**config.mk**
```make
export PLATFORM = asap7
export DESIGN_NAME = mcb_port_arbiter
export DESIGN_NICKNAME = d
export VERILOG_FILES = /design/src/rtl/mcb_port_arbiter.sv
export SDC_FILE = /design/constraint.sdc
export NUM_CORES = 1
export LEC_CHECK = 0
export BUFFER_PORTS_ARGS = -buffer_cell BUFx2_ASAP7_75t_R
export CORE_AREA = 1 1 14.6 14.8
export CORNER = BC
export DETAILED_ROUTE_END_ITERATION = 7
export DIE_AREA = 0 0 15.6 15.8
export PLACE_DENSITY = 0.84
export RECOVER_POWER = 50
export SYNTH_ARGS = -nofsm -noshare
export SYNTH_HDL_FRONTEND = slang
export SYNTH_SLANG_ARGS = --single-unit
export TNS_END_PERCENT = 50
```
**constraint.sdc**
```tcl
# times in ps, capacitances in fF
create_clock -name clk -period 590 [get_ports clk]
set_input_delay 59 -clock clk [delete_from_list [all_inputs] [get_ports clk]]
set_output_delay 59 -clock clk [all_outputs]
set_load 10 [all_outputs]
```
**src/rtl/mcb_port_arbiter.sv**
```systemverilog
// Round-robin arbiter sharing one MCB user port (cmd/wr/rd FIFOs) among N_CH burst clients.
// Write data is streamed into the port FIFO before the write command is issued.
module mcb_port_arbiter #(
  parameter int N_CH = 4,
  parameter int DW   = 32,
  parameter int AW   = 30,
  parameter int BLW  = 6
) (
  input  logic                  clk,
  input  logic                  rst_n,
  input  logic                  calib_done,
  input  logic [N_CH-1:0]       req,
  input  logic [N_CH-1:0]       req_we,
  input  logic [N_CH*AW-1:0]    req_addr,
  input  logic [N_CH*BLW-1:0]   req_bl,
  input  logic [N_CH*DW-1:0]    wr_data,
  input  logic [N_CH-1:0]       wr_valid,
  output logic [N_CH-1:0]       wr_ready,
  output logic [DW-1:0]         rd_data,
  output logic [N_CH-1:0]       rd_valid,
  output logic [N_CH-1:0]       grant,
  output logic [N_CH-1:0]       done,
  output logic                  busy,
  output logic                  p_cmd_en,
  output logic [2:0]            p_cmd_instr,
  output logic [BLW-1:0]        p_cmd_bl,
  output logic [AW-1:0]         p_cmd_byte_addr,
  input  logic                  p_cmd_full,
  output logic                  p_wr_en,
  output logic [DW-1:0]         p_wr_data,
  output logic [DW/8-1:0]       p_wr_mask,
  input  logic                  p_wr_full,
  output logic                  p_rd_en,
  input  logic [DW-1:0]         p_rd_data,
  input  logic                  p_rd_empty
);

  localparam int IW = $clog2(N_CH);
  localparam logic [IW:0] N_CH_W = (IW+1)'(N_CH);

  typedef enum logic [2:0] {
    S_IDLE    = 3'd0,
    S_WR_DATA = 3'd1,
    S_CMD     = 3'd2,
    S_RD_DATA = 3'd3,
    S_DONE    = 3'd4
  } state_t;

  state_t          state_q, state_d;
  logic [N_CH-1:0] grant_q, grant_d;
  logic [IW-1:0]   g_q, g_d;
  logic [IW-1:0]   rr_ptr_q, rr_ptr_d;
  logic            we_q, we_d;
  logic [2:0]      instr_q, instr_d;
  logic [AW-1:0]   addr_q, addr_d;
  logic [BLW-1:0]  bl_q, bl_d;
  logic [BLW:0]    wcnt_q, wcnt_d;

  logic [AW-1:0]   addr_a [N_CH];
  logic [BLW-1:0]  bl_a   [N_CH];
  logic [DW-1:0]   wdat_a [N_CH];

  for (genvar gi = 0; gi < N_CH; gi++) begin : g_unpack
    assign addr_a[gi] = req_addr[gi*AW +: AW];
    assign bl_a[gi]   = req_bl[gi*BLW +: BLW];
    assign wdat_a[gi] = wr_data[gi*DW +: DW];
  end

  // Rotate requests so bit 0 is the channel at rr_ptr; lowest set bit wins.
  logic [2*N_CH-1:0] req_dbl;
  logic [N_CH-1:0]   req_rot;
  logic [IW-1:0]     arb_off;
  logic [IW:0]       arb_sum;
  logic [IW-1:0]     arb_pick;
  logic [IW:0]       ptr_inc;

  assign req_dbl = {req, req};
  assign req_rot = req_dbl[rr_ptr_q +: N_CH];

  always_comb begin
    arb_off = '0;
    for (int i = N_CH-1; i >= 0; i--) begin
      if (req_rot[i]) arb_off = IW'(i);
    end
    arb_sum = {1'b0, rr_ptr_q} + {1'b0, arb_off};
    if (arb_sum >= N_CH_W) arb_sum = arb_sum - N_CH_W;
    arb_pick = arb_sum[IW-1:0];
    ptr_inc  = {1'b0, g_q} + (IW+1)'(1);
    if (ptr_inc == N_CH_W) ptr_inc = '0;
  end

  logic wr_fire, rd_fire, last_word;

  assign wr_fire   = (state_q == S_WR_DATA) & wr_valid[g_q] & ~p_wr_full;
  assign rd_fire   = (state_q == S_RD_DATA) & ~p_rd_empty;
  assign last_word = (wcnt_q == {1'b0, bl_q});

  always_comb begin
    state_d  = state_q;
    grant_d  = grant_q;
    g_d      = g_q;
    rr_ptr_d = rr_ptr_q;
    we_d     = we_q;
    instr_d  = instr_q;
    addr_d   = addr_q;
    bl_d     = bl_q;
    wcnt_d   = wcnt_q;
    case (state_q)
      S_IDLE: begin
        if (calib_done && (|req)) begin
          grant_d           = '0;
          grant_d[arb_pick] = 1'b1;
          g_d               = arb_pick;
          we_d              = req_we[arb_pick];
          instr_d           = req_we[arb_pick] ? 3'b000 : 3'b001;
          addr_d            = addr_a[arb_pick];
          bl_d              = bl_a[arb_pick];
          wcnt_d            = '0;
          state_d           = req_we[arb_pick] ? S_WR_DATA : S_CMD;
        end
      end
      S_WR_DATA: begin
        if (wr_fire) begin
          wcnt_d = wcnt_q + (BLW+1)'(1);
          if (last_word) state_d = S_CMD;
        end
      end
      S_CMD: begin
        if (!p_cmd_full) begin
          wcnt_d  = '0;
          state_d = we_q ? S_DONE : S_RD_DATA;
        end
      end
      S_RD_DATA: begin
        if (rd_fire) begin
          wcnt_d = wcnt_q + (BLW+1)'(1);
          if (last_word) state_d = S_DONE;
        end
      end
      S_DONE: begin
        grant_d  = '0;
        rr_ptr_d = ptr_inc[IW-1:0];
        state_d  = S_IDLE;
      end
      default: state_d = S_IDLE;
    endcase
  end

  always_ff @(posedge clk or negedge rst_n) begin
    if (!rst_n) begin
      state_q  <= S_IDLE;
      grant_q  <= '0;
      g_q      <= '0;
      rr_ptr_q <= '0;
      we_q     <= 1'b0;
      instr_q  <= 3'b000;
      addr_q   <= '0;
      bl_q     <= '0;
      wcnt_q   <= '0;
    end else begin
      state_q  <= state_d;
      grant_q  <= grant_d;
      g_q      <= g_d;
      rr_ptr_q <= rr_ptr_d;
      we_q     <= we_d;
      instr_q  <= instr_d;
      addr_q   <= addr_d;
      bl_q     <= bl_d;
      wcnt_q   <= wcnt_d;
    end
  end

  assign grant           = grant_q;
  assign done            = (state_q == S_DONE) ? grant_q : '0;
  assign busy            = (state_q != S_IDLE);
  assign p_cmd_en        = (state_q == S_CMD) & ~p_cmd_full;
  assign p_cmd_instr     = instr_q;
  assign p_cmd_bl        = bl_q;
  assign p_cmd_byte_addr = addr_q;
  assign p_wr_en         = wr_fire;
  assign wr_ready        = wr_fire ? grant_q : '0;
  assign p_wr_data       = (state_q == S_WR_DATA) ? wdat_a[g_q] : '0;
  assign p_wr_mask       = '0;
  assign p_rd_en         = rd_fire;
  assign rd_valid        = rd_fire ? grant_q : '0;
  assign rd_data         = (state_q == S_RD_DATA) ? p_rd_data : '0;

endmodule

```
==> results.md, run 1 <==
- DRC Markers: 0
- Largest net degree at the start of global routing: 69
- Max IR drop VDD: 3.23 mV
- Startpoint Class: flip-flop
- Clock power share: 4.5%
- Area fraction in compound gates after synthesis: 38.4%
- CP Data Required Time: 531 ps
- Synth top area share: 25.9%
- Global-route usage over all layers: 14.2%
- WL per Instance: 2.48 um
- Max_slew headroom: 30.8%
- Area grow syn2layout: 39.6%
- H-tree Lvls: 2
- Mapped cell area: 81.8 sq um
- Post-synth top cells: AO21x1 (111), AND2x2 (106), OA211x2 (72), BUFx2 (64), INVx1 (62)
- Total number of yosys warnings: 1
- Share of cells above drive strength 1: 61.7%
- Cell Rows: 50
- WHS: 23.8 ps
- Switching share of total power: 54.5%
- Initial Util: 44.7%
- Clock-pin slew on the worst setup and hold paths: 26 ps
- Routed Antenna Nets: 0
- Final instance area: 114 sq um
- Global-route wire length before repair: 4440 um
- PortBufs: 442
- Hold_buf cts: 0
- P_leak: 65.5 nW
- Min-Delay Path Class: input pin to flip-flop
- Internal power: 0.797 mW
- Comb pwr share: 79.9%
- Distinct cells, synth: 36
- DR vias: 9090
- Final core area utilization: 62.4%
- Vias in the first global route: 8215
- Routed Wire Length: 3060 um
- Mean Syn Cell Area: 0.118 sq um
- Clock latency on the worst-skew pair: 44 ps
- DP Wirelength: 2490 um
- Top FF cell, synth: DFFASRHQNx1
- Drt first pass iters: 4
- Clock sink total: 56
- Post-cts sizing count: 0
- Die width: 15.6 um
- Clk_skew: 2.89 ps
- Placed Area: 114 sq um
- # IOs: 449
- Post-Synthesis Cells: 696
- Worst-margin pin slew: 221 ps
- Max Fanout on Critical Path: 40
- Die ar.: 246 sq um
- Clock tree buffer depth: 2
- Post-synth top area cell: DFFASRHQNx1
- MaxCap Viol Count: 0
- NetSw: 0.955 mW
- Synthesized flop and latch total: 56
- Nets: 1454
- Num CTS Buffers: 5
- Root buf cell: BUFx4
- Crit path DAT: 341 ps
- Gpl congestion: 0.626
- Register area share after synthesis: 25.9%
- Outcome: complete, no violations
- Worst reg-to-reg setup slack: 195 ps
- Setup Viol. Count Final: 0
- Area contributors post-synth: DFFASRHQNx1 (26%), AO21x1 (12%), AND2x2 (11%), OA211x2 (10%), BUFx2 (5.7%)
- Initial drt markers: 331
- # diodes: 0
- Most numerous cell in the Yosys netlist: AO21x1
- Setup TNS: 0 ps
- RSZ-0062 raised after global routing: no
- Final Hold Viols: 0
- Part of the cycle the worst path needs: 67.8%
- Total power draw: 1.75 mW
- Async set-reset flop share out of synthesis: 100%
- Core area: 183 sq um
- Sequential power share: 15.6%
- Critical path type: flip-flop to output pin
- Fmax: 2500 MHz
- Simple-gate share of the synthesized area: 22.1%
- CP Capture Type: output pin
- Final Critical Period: 400 ps
- DR vias/cell: 7.37
- Chip height: 15.8 um
- P per Cell Area: 15300 mW/mm^2
- XOR/XNOR Fraction of Synth Area: 1.96%
- Total global routing overflow: 0
- Max-slew violation count: 0
- Post-CTS Setup Bufs: 0
- Largest family of logic cells by synthesized area: compound AO/OA/AOI/OAI gates
- CTS tree: built
- Synthesized-area fraction occupied by adder cells: 0.160%
-- power groups by stage --
stage | clock network [mW] | logic [mW] | registers (mW)
2_1_floorplan | 0 | 1.19 | 0.249
3_3_place_gp | 0 | 1.39 | 0.277
3_5_place_dp | 0 | 1.40 | 0.278
4_1_cts | 0.0774 | 1.40 | 0.274
5_1_grt | 0.0809 | 1.44 | 0.278
6_report | 0.0782 | 1.40 | 0.274
-- flip-flops by register name, indices dropped and copies added (netlist names) --
name	flops
rr_ptr_q	2
grant	4
p_cmd_bl	6
g_q	2
wcnt_q	7
p_cmd_instr	1
we_q	1
p_cmd_byte_addr	30
state_q	3
-- metrics by stage --
stage	setup WS [ps]	instances
finish	190	1233
global route	181	1233
CTS	224	1233
detailed placement	261	1225
global placement	261	1225
floorplan	348	756
-- layout make-up --
class | count | area, sq um
fillers | 1040 | 68.8
multi-input cells | 498 | 51.1
repair buffers | 447 | 32.6
flip-flops and latches | 56 | 21.2
well taps | 100 | 2.92
inverters | 62 | 2.71
tie cells | 62 | 2.71
clock buffers | 7 | 0.758
clock inverters | 1 | 0.0875
-- path summary, 6_finish.rpt --
| path | from | endpoint | cells past startpoint |
|---|---|---|---|
| max reg2reg | state_q[2] | p_cmd_bl[5] | 5 |
| min | req_addr[42] | p_cmd_byte_addr[12] | 2 |
| min reg2reg | p_cmd_instr[0] | p_cmd_instr[0] | 1 |
| max in group asynchronous | rst_n | p_cmd_byte_addr[28] | 1 |
| max | g_q[0] | wr_ready[2] | 6 |
| min in group asynchronous | rst_n | p_cmd_byte_addr[5] | 1 |
-- logic make-up (layout without fill, tap and decap cells) --
logic type | Yosys count | after routing
fa+ha+maj | 1 | 1
other cells | 2 | 62
flops | 56 | 56
xor+xnor | 10 | 10
buf+inv | 140 | 517
simple gates | 203 | 203
compound gates | 284 | 284
-- worst max-delay path: stages, from the launching register on --
cell and delay (ps):
DFFASRHQNx1 45, INVx1 66, BUFx2 69, AO21x1 24, AO22x1 30, AND3x1 25, BUFx2 29
-- metal layers --
layer / routed length (um) / up-vias / part of all wire, % / track usage [%]
M6: 0 / 0 / 0 / 0
M5: 244 / 0 / 8.0 / 6.08
M3: 1290 / 1059 / 42 / 26.4
M4: 662 / 227 / 22 / 9.56
M1: - / 3318 / - / -
M7: 0 / - / 0 / 0
M2: 864 / 4486 / 28 / 28.6
-- cells in the final DEF, fill, tap and decap left out, types with 3 or more instances in the layout --
master	synthesis	layout
AND2x2	106	106
AND3x1	21	22
AND4x1	5	5
AO21x1	111	111
AO221x1	30	30
AO221x2	9	9
AO32x1	38	38
AOI21x1	5	5
BUFx2	64	445
BUFx3	2	3
BUFx4	0	5
DFFASRHQNx1	56	56
INVx1	62	62
NAND2x1	11	11
NOR2x1	15	16
OA211x2	72	72
OA21x2	10	10
OAI21x1	3	3
OR2x2	33	33
OR3x1	6	6
TIEHIx1	1	56
TIELOx1	1	6
XNOR2x2	9	9
No activity file was read; power rests on OpenSTA's default activity.
==> inputs of run 2 (changes only) <==
- CORE_AREA: 1 1 14.6 14.8 -> default
- CORE_MARGIN: default -> 1
- CORE_UTILIZATION: default -> 44
- DIE_AREA: 0 0 15.6 15.8 -> default
- PLACE_DENSITY: 0.84 -> 0.83
- clock period: 590 -> 410 ps (I/O delays scaled with it)
==> run 2 against run 1 <==
  * Final cell count increased by 0.41%
  * Via count is 1.0% lower
  * Clock power up 76%
  * Register-to-register slack lost 110 ps
  * Global-route usage is 0.21 points lower
  * Hold slack worse by 16 ps
  * First-iteration DRC count decreased by 14%
==> results.md, run 2 (synthesis results as in run 1) <==
- Critical path type: flip-flop to output pin
- Clk_skew: 2.41 ps
- Routed Antenna Nets: 0
- Nets: 1459
- Root buf cell: BUFx4
- Vias in the first global route: 8207
- Clock sink total: 56
- WL per Instance: 2.42 um
- DP Wirelength: 2480 um
- Startpoint Class: flip-flop
- Post-CTS Setup Bufs: 0
- M4 WL post-DR: 644 um
- Routed Wire Length: 3000 um
- Total power draw: 2.55 mW
- Clock-pin slew on the worst setup and hold paths: 23 ps
- PortBufs: 442
- Crit path DAT: 312 ps
- M3 wire len: 1250 um
- Wl on M2: 871 um
- CP Capture Type: output pin
- MaxCap Viol Count: 0
- Die ar.: 244 sq um
- # diodes: 0
- Worst-margin pin slew: 209 ps
- Fmax: 2840 MHz
- Die width: 15.6 um
- Total global routing overflow: 0
- Part of the cycle the worst path needs: 86.0%
- Final Hold Viols: 0
- P per Cell Area: 22100 mW/mm^2
- Global-route wire length before repair: 4380 um
- Largest net degree at the start of global routing: 69
- Share of cells above drive strength 1: 62.0%
- Drt first pass iters: 4
- DR vias/cell: 7.27
- Global-route usage over all layers: 14.0%
- Hold_buf cts: 0
- Clock latency on the worst-skew pair: 44 ps
- Max IR drop VDD: 4.95 mV
- # IOs: 449
- Most frequent cells in the layout: BUFx2 (444), AO21x1 (111), AND2x2 (106)
- CP Data Required Time: 369 ps
- RSZ-0062 raised after global routing: no
- P_leak: 66.3 nW
- Final Critical Period: 353 ps
- Final worst slack: 57.3 ps
- Initial drt markers: 284
- Final core area utilization: 62.6%
- Post-cts sizing count: 0
- Max FFs per register: 30
- Chip height: 15.6 um
- Pre-CTS setup slack: 120 ps
- DRC Markers: 0
- Initial Util: 44.5%
- H-tree Lvls: 2
- Core area: 184 sq um
- DR top layer: M5
- Setup Viol. Count Final: 0
- Outcome: complete, no violations
- Clock tree buffer depth: 2
- DR vias: 8995
- Min-Delay Path Class: input pin to flip-flop
- Setup TNS: 0 ps
- CTS tree: built
- Gpl congestion: 0.672
- Max-slew violation count: 0
- Commonest non-fill, non-tap cell in the layout: BUFx2
- Num CTS Buffers: 5
- Max Fanout on Critical Path: 37
- Cell Rows: 50
- Area grow syn2layout: 40.6%
- Max_slew headroom: 34.7%
run 2: changes by cell type in the layout (fill, tap and decap cells not counted):
cell and delta:
BUFx3 +5, BUFx12 +2, BUFx2 -1, INVx4 -1, NOR2x1 -1, NOR2x2 +1
run 2: cell type report:
| type | count | area, sq um |
|---|---|---|
| Clock buffer | 8 | 1.15 |
| Timing Repair Buffer | 452 | 33.1 |
| Sequential cell | 56 | 21.2 |
| Fill cell | 1030 | 68.7 |
| Tie cell | 62 | 2.71 |
| Inverter | 62 | 2.71 |
| Tap cell | 100 | 2.92 |
| Multi-Input combinational cell | 498 | 51.2 |
run 2: power breakdown:
group          total, mW  switching [mW]  internal, mW
clock network      0.138          0.0646        0.0733
logic               2.03            1.24         0.793
registers          0.376          0.0661         0.310
run 2: worst max-delay path, cell delays in order, from the launching register on:
cell	delay [ps]
DFFASRHQNx1	62
INVx1	30
AND3x1	68
OA211x2	64
BUFx2	27
run 2: path summary, 6_finish.rpt:
path,to,depth (start not counted),start,slack (ps)
min reg2reg,p_cmd_instr[0],1,p_cmd_instr[0],39
min in group asynchronous,p_cmd_byte_addr[5],1,rst_n,18
max reg2reg,p_cmd_byte_addr[23],5,state_q[2],81
max in group asynchronous,state_q[0],1,rst_n,338
min,p_cmd_byte_addr[6],2,req_addr[36],8
max,p_wr_data[24],4,state_q[0],57
run 2: metal layers:
layer	up-vias	track usage, %
M2	4417	28.5
M6	0	0
M1	3328	-
M4	246	9.23
M3	1004	25.7
M5	0	6.14
M7	-	0
run 2: through the flow:
stage | instance area [sq um] | std cells | hold WS [ps]
after floorplan | 84.4 | 756 | 24.1
after global placement | 114 | 1230 | 39.4
after detailed placement | 114 | 1230 | 39.8
after CTS | 115 | 1238 | 7.87
after global routing | 115 | 1238 | 6.04
final | 115 | 1238 | 7.69
